### src/rtl/xbar_pkg.sv
// Shared types and width helpers for the crossbar arbiter.
package xbar_pkg;

  typedef enum logic {StIdle, StBusy} arb_state_e;

  // Widths never collapse to zero so single-port configurations still elaborate.
  function automatic int dest_width(int m_count);
    return (m_count > 1) ? $clog2(m_count) : 1;
  endfunction

  function automatic int src_width(int s_count);
    return (s_count > 1) ? $clog2(s_count) : 1;
  endfunction

endpackage

### src/rtl/xbar_rr_arbiter.sv
// Per-sink arbiter: packet-locked grant, round-robin under conflict, lowest-index otherwise.
module xbar_rr_arbiter
  import xbar_pkg::*;
#(
  parameter int S_DATA_COUNT = 2,
  parameter int T_SRC_WIDTH  = src_width(S_DATA_COUNT)
) (
  input  logic                    clk,
  input  logic                    rst,
  input  logic [S_DATA_COUNT-1:0] req_i,
  input  logic [S_DATA_COUNT-1:0] s_valid_i,
  input  logic [S_DATA_COUNT-1:0] s_last_i,
  input  logic                    conflict_i,
  input  logic                    m_ready_i,
  output logic                    m_valid_o,
  output logic                    busy_o,
  output logic [T_SRC_WIDTH-1:0]  sel_o,
  output logic [S_DATA_COUNT-1:0] grant_o
);

  arb_state_e             state_q, state_d;
  logic [T_SRC_WIDTH-1:0] ptr_q, ptr_d;
  logic [T_SRC_WIDTH-1:0] sel_q, sel_d;
  logic [T_SRC_WIDTH-1:0] low_idx, rr_idx;
  logic                   rr_found;

  always_comb begin
    low_idx = '0;
    for (int i = S_DATA_COUNT - 1; i >= 0; i--) begin
      if (req_i[i]) low_idx = T_SRC_WIDTH'(i);
    end
    // Search starts one past the previous winner and wraps.
    rr_idx   = '0;
    rr_found = 1'b0;
    for (int k = 1; k <= S_DATA_COUNT; k++) begin
      if (!rr_found && req_i[(int'(ptr_q) + k) % S_DATA_COUNT]) begin
        rr_idx   = T_SRC_WIDTH'((int'(ptr_q) + k) % S_DATA_COUNT);
        rr_found = 1'b1;
      end
    end
  end

  always_comb begin
    state_d = state_q;
    ptr_d   = ptr_q;
    sel_d   = sel_q;
    unique case (state_q)
      StIdle: begin
        if (|req_i) begin
          state_d = StBusy;
          if (conflict_i) begin
            sel_d = rr_idx;
            ptr_d = rr_idx;
          end else begin
            sel_d = low_idx;
          end
        end
      end
      StBusy: begin
        if (s_valid_i[sel_q] && m_ready_i && s_last_i[sel_q]) state_d = StIdle;
      end
      default: state_d = StIdle;
    endcase
  end

  always_ff @(posedge clk) begin
    if (rst) begin
      state_q <= StIdle;
      ptr_q   <= T_SRC_WIDTH'(S_DATA_COUNT - 1);
      sel_q   <= '0;
    end else begin
      state_q <= state_d;
      ptr_q   <= ptr_d;
      sel_q   <= sel_d;
    end
  end

  // Outputs are forced quiet for the whole time reset is held.
  always_comb begin
    busy_o    = !rst && (state_q == StBusy);
    m_valid_o = busy_o && s_valid_i[sel_q];
    sel_o     = rst ? '0 : sel_q;
    grant_o   = busy_o ? (S_DATA_COUNT'(1) << sel_q) : '0;
  end

endmodule

### src/rtl/xbar_arbiter.sv
// Crossbar arbitration stage: one packet-locked arbiter per sink plus source-side fan-in.
module xbar_arbiter
  import xbar_pkg::*;
#(
  parameter int S_DATA_COUNT = 2,
  parameter int M_DATA_COUNT = 3,
  localparam int T_DEST_WIDTH = dest_width(M_DATA_COUNT),
  localparam int T_SRC_WIDTH  = src_width(S_DATA_COUNT)
) (
  input  logic                                 clk,
  input  logic                                 rst,
  input  logic [S_DATA_COUNT-1:0]              s_valid_i,
  input  logic [S_DATA_COUNT-1:0]              s_last_i,
  input  logic [S_DATA_COUNT*T_DEST_WIDTH-1:0] s_dest_i,
  input  logic [M_DATA_COUNT-1:0]              conflict_i,
  input  logic [M_DATA_COUNT-1:0]              m_ready_i,
  output logic [S_DATA_COUNT-1:0]              s_ready_o,
  output logic [M_DATA_COUNT-1:0]              m_valid_o,
  output logic [M_DATA_COUNT*T_SRC_WIDTH-1:0]  m_sel_o,
  output logic [M_DATA_COUNT-1:0]              m_busy_o
);

  logic [S_DATA_COUNT-1:0] req   [M_DATA_COUNT];
  logic [S_DATA_COUNT-1:0] grant [M_DATA_COUNT];
  logic [S_DATA_COUNT-1:0] src_busy;

  always_comb begin
    src_busy = '0;
    for (int m = 0; m < M_DATA_COUNT; m++) src_busy |= grant[m];
  end

  // A source already locked to a sink cannot request anywhere else.
  always_comb begin
    for (int m = 0; m < M_DATA_COUNT; m++) begin
      for (int i = 0; i < S_DATA_COUNT; i++) begin
        req[m][i] = s_valid_i[i] && !src_busy[i] &&
                    (s_dest_i[i*T_DEST_WIDTH +: T_DEST_WIDTH] == T_DEST_WIDTH'(m));
      end
    end
  end

  always_comb begin
    s_ready_o = '0;
    for (int m = 0; m < M_DATA_COUNT; m++) begin
      s_ready_o |= grant[m] & {S_DATA_COUNT{m_ready_i[m]}};
    end
  end

  for (genvar m = 0; m < M_DATA_COUNT; m++) begin : g_sink
    xbar_rr_arbiter #(
      .S_DATA_COUNT(S_DATA_COUNT),
      .T_SRC_WIDTH (T_SRC_WIDTH)
    ) u_arb (
      .clk       (clk),
      .rst       (rst),
      .req_i     (req[m]),
      .s_valid_i (s_valid_i),
      .s_last_i  (s_last_i),
      .conflict_i(conflict_i[m]),
      .m_ready_i (m_ready_i[m]),
      .m_valid_o (m_valid_o[m]),
      .busy_o    (m_busy_o[m]),
      .sel_o     (m_sel_o[m*T_SRC_WIDTH +: T_SRC_WIDTH]),
      .grant_o   (grant[m])
    );
  end

endmodule

### config.mk
export PLATFORM = asap7
export DESIGN_NAME = xbar_arbiter
export DESIGN_NICKNAME = d
export VERILOG_FILES = /design/src/rtl/xbar_pkg.sv /design/src/rtl/xbar_rr_arbiter.sv /design/src/rtl/xbar_arbiter.sv
export SDC_FILE = /design/constraint.sdc
export NUM_CORES = 1
export LEC_CHECK = 0
export BUFFER_PORTS_ARGS = -buffer_cell BUFx2_ASAP7_75t_R
export CORE_MARGIN = 1.5
export CORE_UTILIZATION = 35
export CORNER = BC
export DETAILED_ROUTE_END_ITERATION = 7
export GPL_TIMING_DRIVEN = 0
export PLACE_DENSITY = 0.65
export SLEW_MARGIN = 20
export SYNTH_ARGS = -nofsm -noshare
export SYNTH_HDL_FRONTEND = slang
export SYNTH_SLANG_ARGS = --single-unit
### constraint.sdc
# times in ps, capacitances in fF
create_clock -name clk -period 170 [get_ports clk]
set_input_delay 34 -clock clk [delete_from_list [all_inputs] [get_ports clk]]
set_output_delay 34 -clock clk [all_outputs]
set_load 0.5 [all_outputs]
==> results of run 1 <==
## per-layer routing
layer  up-vias  routed length (um)  GRT usage (%)  share of wire, %
M2         638                 119           9.83                38
M4          18                  27           2.33               8.6
M6           0                   0              0                 0
M1         484                   -              -                 -
M7           -                   0              0                 0
M5           0                  12          0.912               3.8
M3          70                 155           9.24                49
## cell usage after synthesis, drive strengths merged
cell,n,area share (%)
AND2,11,8.0
AND3,8,5.5
AND4,1,0.80
AND5,2,1.8
AO21,9,6.2
AO22,1,1.0
AO32,2,1.8
AOI21,2,1.8
AOI211,1,1.4
AOI22,1,1.1
BUF,15,9.1
DFFHQN,9,21
INV,17,6.4
NAND2,5,3.4
NOR2,6,4.1
OA21,5,4.0
OA211,7,6.4
OA22,1,1.1
OAI21,8,7.3
OR2,4,3.4
OR3,2,1.4
OR4,2,1.6
OR5,2,1.8
## flip-flops by register name (all words and copies together) (netlist names)
signal	count
g_sink.u_arb.sel_q	3
g_sink.u_arb.ptr_q	3
g_sink.u_arb.state_q	3
## repair_timing
| action | CTS | global route |
|---|---|---|
| hold buffers | 0 | 0 |
| setup endpoints to repair | 9 | 17 |
| gates resized for setup | 13 | 9 |
| pin swaps | 10 | 16 |
| setup buffers | 10 | 8 |
## area by class of cell
cell class,instances,share of cell area (%)
buffer,8,4.11
timing repair buffer,40,19.6
tap,42,6.90
sequential,9,14.9
multi-input combinational,80,48.0
inverter,17,4.76
clock buffer,4,1.64
## cell usage in the layout, fill, tap and decap left out, drive strengths merged
| master | count |
|---|---|
| AND4 | 1 |
| OR5 | 2 |
| AND2 | 11 |
| DFFHQN | 9 |
| AOI22 | 1 |
| AOI21 | 2 |
| OA211 | 7 |
| NOR2 | 6 |
| AO21 | 9 |
| OR2 | 4 |
| OAI21 | 8 |
| OA22 | 1 |
| AND5 | 2 |
| AOI211 | 1 |
| INV | 17 |
| NAND2 | 5 |
| AND3 | 8 |
| AO32 | 2 |
| OA21 | 5 |
| AO22 | 1 |
| OR3 | 2 |
| BUF | 52 |
| OR4 | 2 |
## power breakdown
group	internal, mW	switching (mW)	total (mW)
registers	0.0880	0.00532	0.0933
logic	0.0584	0.0482	0.107
clock network	0.0312	0.0308	0.0619
total	0.178	0.0843	0.262
## critical path: stages (launching register included)
cell and delay (ps):
DFFHQNx1 46, NOR2x2 13, AND2x4 15, AO32x1 21, AO21x1 16, BUFx3 12
## worst paths after layout
path / slack, ps / start / to
max: -16 / g_sink[2].u_arb.state_q / s_ready_o[1]
min: 24 / m_ready_i[1] / g_sink[1].u_arb.state_q
max reg2reg: -9 / g_sink[2].u_arb.sel_q / g_sink[0].u_arb.sel_q
min reg2reg: 52 / g_sink[2].u_arb.ptr_q / g_sink[2].u_arb.ptr_q
## cells by family (layout without fill, tap and decap cells)
kind of cell	Yosys count	count (layout)	synth area share, %
and+or+nand+nor	43	43	31.8
DFF	9	9	20.5
buffers and inverters	32	69	15.5
AOI/OAI and AO/OA	37	37	32.2
## metrics by stage
stage	cell area (um2)	total power, mW	std cells
2_1_floorplan	12.8	0.159	121
3_3_place_gp	15.7	0.178	186
3_5_place_dp	15.7	0.179	186
4_1_cts	17.0	0.251	197
5_1_grt	17.8	0.270	200
6_report	17.8	0.262	200
==> results_dict.tcl, run 1 <==
set metrics [dict create \
    status "finished, violations left" \
    violations "negative setup slack" \
    drv_cap 0 \
    insertedDiodeCount 0 \
    place_congestion 0.467 \
    area_growth_pct 38.9 \
    period_minus_slack_ps 186 \
    power_density_mw_per_mm2 14700 \
    dpl.hpwl_um 236 \
    track_usage_pct 4.59 \
    synth_cell_types 27 \
    syn_area_per_cell_um2 0.106 \
    start_util_pct 37.6 \
    max_freq_mhz 5380 \
    die_y_um 9.04 \
    grt_pass1_wl_um 481 \
    finalCritPeriodShare_pct 109 \
    drive_gt1_share_pct 55.1 \
    nets 175 \
    cts_sinks 9 \
    path_class "reg -> out" \
    cts.htree.levels 1 \
    hold_violations 0 \
    cts_tree "done" \
    worstHoldPathCells 3 \
    maxSlewHeadroom_pct 88.6 \
    required_ps 136 \
    finalSetupTns_ps -53.5 \
    slew_viol_final 0 \
    rsz0062_at_grt "true" \
    setup_viol 8 \
    finalCoreUtilization_pct 52.3 \
    syn-instance-count 121 \
    synth_warnings 1 \
    register_area_um2 2.65 \
    wl_um 315 \
    post-route-drc-count 0 \
    grt_max_degree 11 \
    io_pins 27 \
    core_area_um2 34.0 \
    via_count 1210 \
    die_area_um2 81.8 \
    cts_buffer_depth 2 \
    hold_class "in -> reg" \
    synth_nets 137 \
    overflow 0 \
    grt_pass1_vias 1078 \
    critPathCaptureType "output port" \
    ys_ff_latch 9 \
    post_drt_wl_per_cell_um 1.58 \
    nFillCells 192 \
    fin_worst_skew_ps 1.24 \
    rows 21 \
    setup_slack_ps -16.0 \
    synth-seq-area-share_pct 20.5 \
    reg2reg_depth 7 \
    cp-start-kind "flop" \
    syn_area_um2 12.8 \
    dp_slack_ps -12.1 \
    drtIter0Drc 5 \
    firstDrtPassIters 2 \
    portBuffers 23 \
    clk_pin_slew_ps 14 \
    hold_slack_ps 23.8 \
    drt.antenna.violating_nets 0 \
    clk_latency_ps 29 \
    irDropWorstVdd_v 0.00360 \
    cts-root-buf "BUFx2" \
    die_w_um 9.04 \
    multi_input_area_um2 8.53 \
    worstPathMaxFanout 2 \
    tightest_slew_ps 36.4 \
    vias_per_cell 6.05 \
    cts_buffers 3 \
    arrival_ps 152 \
    p_leak_nw 13.3 \
]
Note: power is estimated with default switching activity, not from simulation.
==> run 2: changes to the inputs <==
--- a/config.mk
+++ b/config.mk
@@ -5,6 +5,7 @@
 export SDC_FILE = /design/constraint.sdc
 export NUM_CORES = 1
 export LEC_CHECK = 0
+export ABC_AREA = 1
 export BUFFER_PORTS_ARGS = -buffer_cell BUFx2_ASAP7_75t_R
 export CORE_MARGIN = 1.5
 export CORE_UTILIZATION = 35
==> run 2 against run 1 <==
Against the previous run:
- the flow still finishes with violations (negative setup slack)
- register-to-register slack about the same
- setup slack better by 1.3 ps
- critical path depth unchanged
- die area up 1.2%
- fmax up 0.72%
- first-iteration DRC count up 20%
- power up 22%
- design area up 5.6%
- critical endpoint unchanged
==> results_dict.tcl, run 2 <==
set metrics [dict create \
    wl_m3_um 136 \
    top_layer "M5" \
    synth_warnings 1 \
    crit_top_cell "BUFx3" \
    violations "negative setup slack" \
    wl_um 284 \
    slew_viol_final 0 \
    path_class "reg -> out" \
    slowest_stage "DFFHQNx1" \
    fin_worst_skew_ps 2.46 \
    synth_cell_types 18 \
    die_w_um 9.10 \
    syn_area_um2 13.0 \
    clk_latency_ps 29 \
    overflow 0 \
    r2r-end "g_sink[1].u_arb.ptr_q" \
    setup_viol 16 \
    rows 22 \
    die_area_um2 82.8 \
    ys_ff_latch 9 \
    synth_commonest_cells "AOI21x1, INVx1, AND2x2, NOR2x1, BUFx2" \
    cts_buffers 3 \
    rsz0062_at_grt "true" \
    drtIter0Drc 6 \
    cp-start-kind "flop" \
    vias_per_cell 5.32 \
    reg2reg_from "g_sink[1].u_arb.state_q" \
    rrSetupSlack_ps -8 \
    cts_buffer_depth 2 \
    firstDrtPassIters 2 \
    cts-root-buf "BUFx2" \
    m2_length_um 107 \
    async_reset_ff_share_pct 0 \
    min_to "g_sink[2].u_arb.sel_q" \
    p_leak_nw 12.6 \
    die_y_um 9.10 \
    hold_buffers 0 \
    synth_top_area_share_pct 20.2 \
    min-delay-start "conflict_i[2]" \
    syn_area_per_cell_um2 0.109 \
    grt_pass1_wl_um 458 \
    grt_max_degree 11 \
    post_drt_wl_per_cell_um 1.35 \
    nets 183 \
    drv_cap 0 \
    drive_gt1_share_pct 48.8 \
    synth-seq-area-share_pct 20.2 \
    syn-instance-count 119 \
    cts.htree.levels 1 \
    start_util_pct 36.2 \
    area_growth_pct 44.0 \
    final_cell_mix "BUFx2, BUFx3, INVx1, AOI21x1" \
    period_minus_slack_ps 185 \
    tightest_slew_ps 42.1 \
    worstPathMaxFanout 6 \
    reg2reg_depth 8 \
    dominantRegCellSynth "DFFHQNx1" \
    yosysTopAreaCell "DFFHQNx1" \
    setup_slack_ps -14.6 \
    hold_violations 0 \
    via_count 1118 \
    core_area_um2 35.9 \
    power_density_mw_per_mm2 17100 \
    cts_sinks 9 \
    maxSlewHeadroom_pct 86.8 \
    reg.largest.list "g_sink.u_arb.ptr_q x3, g_sink.u_arb.sel_q x3, g_sink.u_arb.state_q x3" \
    cp_cell_sequence "BUFx3 -> NOR3x1 -> AO32x1 -> AO21x1 -> BUFx3" \
    insertedDiodeCount 0 \
    cpPeakStageDelay_ps 37 \
    grt_pass1_vias 1089 \
    critPathCaptureType "output port" \
    io_pins 27 \
    status "finished, violations left" \
    nFillCells 180 \
    post-route-drc-count 0 \
    cts_tree "done" \
    stdcell_area_um2 18.7 \
    wl_m4_um 27 \
    irDropWorstVdd_v 0.00574 \
    drt.antenna.violating_nets 0 \
    dp_slack_ps -24.7 \
    clk_pin_slew_ps 16 \
    dpl.hpwl_um 225 \
    fin_cells 210 \
    dp.cells 189 \
    finalCritPeriodShare_pct 109 \
    max_freq_mhz 5420 \
    track_usage_pct 4.34 \
    place_congestion 0.474 \
    placed_area_um2 16.2 \
    required_ps 136 \
    synth_nets 135 \
    worstHoldPathCells 3 \
    final_common_cell "BUFx2" \
    yosys-top-cells-area "DFFHQNx1, AOI21x1, NAND3x1" \
    hold_class "in -> reg" \
    portBuffers 26 \
    arrival_ps 151 \
]
[run 2: logic make-up after synthesis]
logic type | synth area share [%]
AO/OA/AOI/OAI | 28.6
buffers and inverters | 13.1
AND/OR/NAND/NOR | 38.2
flip-flops | 20.2
[run 2: stage by stage]
stage / setup TNS, ps / power [mW] / util, % / hold slack (ps)
2_1_floorplan: 0 / 0.174 / - / 38.0
3_3_place_gp: -159 / 0.198 / 45.1 / 46.2
3_5_place_dp: -162 / 0.199 / 45.1 / 47.0
4_1_cts: -105 / 0.313 / 51.0 / 23.0
5_1_grt: -177 / 0.329 / 52.2 / 22.6
6_report: -102 / 0.320 / 52.2 / 23.0
[run 2: power breakdown]
group,internal (mW),total [mW],switching (mW)
Clock,0.0630,0.0942,0.0312
Sequential,0.0909,0.0969,0.00604
Combinational,0.0668,0.129,0.0623
Total,0.221,0.320,0.0995
[run 2: area by class of cell]
type                    count  area [um2]  share of cell area (%)
plain buffers               9       0.773                    4.12
clock buffers               4       0.452                    2.41
inverters                  17       0.744                    3.97
multi-input cells          81        8.92                    47.6
flip-flops and latches      9        2.67                    14.2
well taps                  44        1.28                    6.84
repair buffers             46        3.91                    20.8
[run 2: worst max path at each step]
stage,start,to,slack (ps)
after global placement,rst,g_sink[1].u_arb.ptr_q,-24
after floorplan,g_sink[1].u_arb.state_q,g_sink[0].u_arb.ptr_q,1
final,g_sink[2].u_arb.sel_q,s_ready_o[1],-15
after detailed placement,rst,g_sink[1].u_arb.ptr_q,-25
after CTS,g_sink[2].u_arb.sel_q,s_ready_o[1],-14
after global routing,g_sink[2].u_arb.sel_q,s_ready_o[1],-19
[run 2: per-layer routing]
layer | vias to the layer above | global-route usage [%]
M7 | - | 0
M6 | 0 | 0
M5 | 0 | 1.96
M4 | 12 | 1.22
M3 | 50 | 8.84
M2 | 582 | 9.03
M1 | 474 | -
[run 2: what timing repair did]
item | in CTS | in global routing
resized for setup | 14 | 2
setup buffers | 16 | 4
endpoints found under the hold margin | 0 | 0
endpoints found under the setup margin | 15 | 17
pin swaps | 14 | 8
[run 2: worst max-delay path: cells and delay by family, from the launching register on]
family                 cells  cell delay [ps]
AOI/OAI and AO/OA          2               41
DFF                        1               37
buffers and inverters      2               30
and+or+nand+nor            1               13
==> run 3: changes to the inputs <==
--- a/config.mk
+++ b/config.mk
@@ -12,6 +12,7 @@
 export CORNER = BC
 export DETAILED_ROUTE_END_ITERATION = 7
 export GPL_TIMING_DRIVEN = 0
+export MAX_ROUTING_LAYER = M5
 export PLACE_DENSITY = 0.65
 export SLEW_MARGIN = 20
 export SYNTH_ARGS = -nofsm -noshare
==> run 3 against run 2 <==
Against the previous run:
- the flow still finishes with violations (negative setup slack)
- first-iteration DRC count is 100% higher
- clock power hardly changed
- largest power group unchanged
- design area is 0.78% lower
- fmax hardly changed
- largest cell class unchanged
- power is 0.75% lower
- setup slack hardly changed
- clock skew hardly changed
- sequential share of layout area is 0.11 points higher
- critical path depth stayed put
==> results_dict.tcl, run 3 (synthesis results as in run 2) <==
set metrics [dict create \
    status "finished, violations left" \
    violations "negative setup slack" \
    worstPathMaxFanout 2 \
    insertedDiodeCount 0 \
    grt_pass1_wl_um 458 \
    finalCritPeriodShare_pct 109 \
    drv_cap 0 \
    dp.cells 189 \
    p_comb_share_pct 39.9 \
    wl_um 280 \
    fin_cells 209 \
    core_area_um2 35.9 \
    p_clk_share_pct 29.6 \
    power_mw 0.318 \
    drive_gt1_share_pct 48.5 \
    final_cell_mix "BUFx2, BUFx3, INVx1, AOI21x1" \
    power_density_mw_per_mm2 17100 \
    vias_per_cell 5.26 \
    p_sw_share_pct 31.1 \
    critPathCaptureType "output port" \
    overflow 0 \
    cts_tree "done" \
    die_y_um 9.10 \
    hold_buffers 0 \
    p_leak_nw 12.4 \
    area_growth_pct 42.9 \
    io_pins 27 \
    place_congestion 0.527 \
    finalSetupTns_ps -97.0 \
    setup_viol 15 \
    clk_pin_slew_ps 16 \
    reg.largest.list "g_sink.u_arb.ptr_q x3, g_sink.u_arb.sel_q x3, g_sink.u_arb.state_q x3" \
    drt.antenna.violating_nets 0 \
    p_seq_share_pct 30.5 \
    rows 22 \
    irDropWorstVdd_v 0.00573 \
    hold_slack_ps 23.2 \
    grt_pass1_vias 1086 \
    firstDrtPassIters 2 \
    nets 182 \
    clk_latency_ps 29 \
    cts_buffer_depth 2 \
    start_util_pct 36.2 \
    final_common_cell "BUFx2" \
    tightest_slew_ps 41.8 \
    hold_violations 0 \
    post_drt_wl_per_cell_um 1.34 \
    p_sw_mw 0.0988 \
    cts.htree.levels 1 \
    track_usage_pct 5.63 \
    arrival_ps 151 \
    stdcell_area_um2 18.6 \
    period_minus_slack_ps 185 \
    grt_max_degree 11 \
    portBuffers 26 \
    cp-start-kind "flop" \
    finalCoreUtilization_pct 51.8 \
    die_w_um 9.10 \
    die_area_um2 82.8 \
    cts_buffers 3 \
    dpl.hpwl_um 225 \
    max_freq_mhz 5420 \
    setup_slack_ps -14.6 \
    rsz0062_at_grt "true" \
    hold_class "in -> reg" \
    drtIter0Drc 12 \
    placed_area_um2 16.2 \
    fin_worst_skew_ps 2.43 \
    path_class "reg -> out" \
    slew_viol_final 0 \
    maxSlewHeadroom_pct 86.9 \
    via_count 1100 \
    cts-root-buf "BUFx2" \
    cts_sinks 9 \
    required_ps 136 \
    internal_power_mw 0.219 \
    dp_slack_ps -24.8 \
    post-route-drc-count 0 \
]
-- run 3: changes by cell type in the layout (fill, tap and decap cells not counted) --
cell	before	now
BUFx6f	4	3
-- run 3: power groups by stage --
| stage | combinational, mW | sequential [mW] | clock (mW) |
|---|---|---|---|
| 2_1_floorplan | 0.0755 | 0.0989 | 0 |
| 3_3_place_gp | 0.0983 | 0.0995 | 0 |
| 3_5_place_dp | 0.0993 | 0.0997 | 0 |
| 4_1_cts | 0.122 | 0.0969 | 0.0940 |
| 5_1_grt | 0.132 | 0.0972 | 0.0974 |
| 6_report | 0.127 | 0.0969 | 0.0940 |
-- run 3: routing by layer --
layer	global-route usage (%)	up-vias	wire length, um
M1	-	472	-
M2	9.08	568	110
M3	9.00	48	134
M4	0.969	12	23
M5	1.86	0	11
M6	-	0	0
M7	-	-	0
-- run 3: path summary, 6_finish.rpt --
| check | from | end | slack [ps] | depth (start not counted) |
|---|---|---|---|---|
| worst min-delay path | conflict_i[2] | g_sink[2].u_arb.sel_q | 23 | 3 |
| worst max register to register | g_sink[1].u_arb.state_q | g_sink[1].u_arb.ptr_q | -8 | 8 |
| worst min register to register | g_sink[2].u_arb.ptr_q | g_sink[2].u_arb.ptr_q | 47 | 3 |
| worst max-delay path | g_sink[1].u_arb.state_q | s_ready_o[0] | -15 | 5 |
-- run 3: timing repair --
item | in CTS | in global routing
pin swaps | 14 | 6
endpoints found under the setup margin | 15 | 17
setup buffers | 16 | 3
resized for setup | 14 | 2
-- run 3: final cells by class --
cell class / count / area, um2
timing repair buffer: 45 / 3.76
multi-input combinational: 81 / 8.92
inverter: 17 / 0.744
buffer: 9 / 0.773
sequential: 9 / 2.67
clock buffer: 4 / 0.452
tap: 44 / 1.28
fill: 177 / 17.3
-- run 3: worst max-delay path: stages, from the launching register on --
cell      delay [ps]
DFFHQNx2          48
NOR2x2             9
AND2x2            15
AO32x1            20
AO21x1            16
BUFx3             12
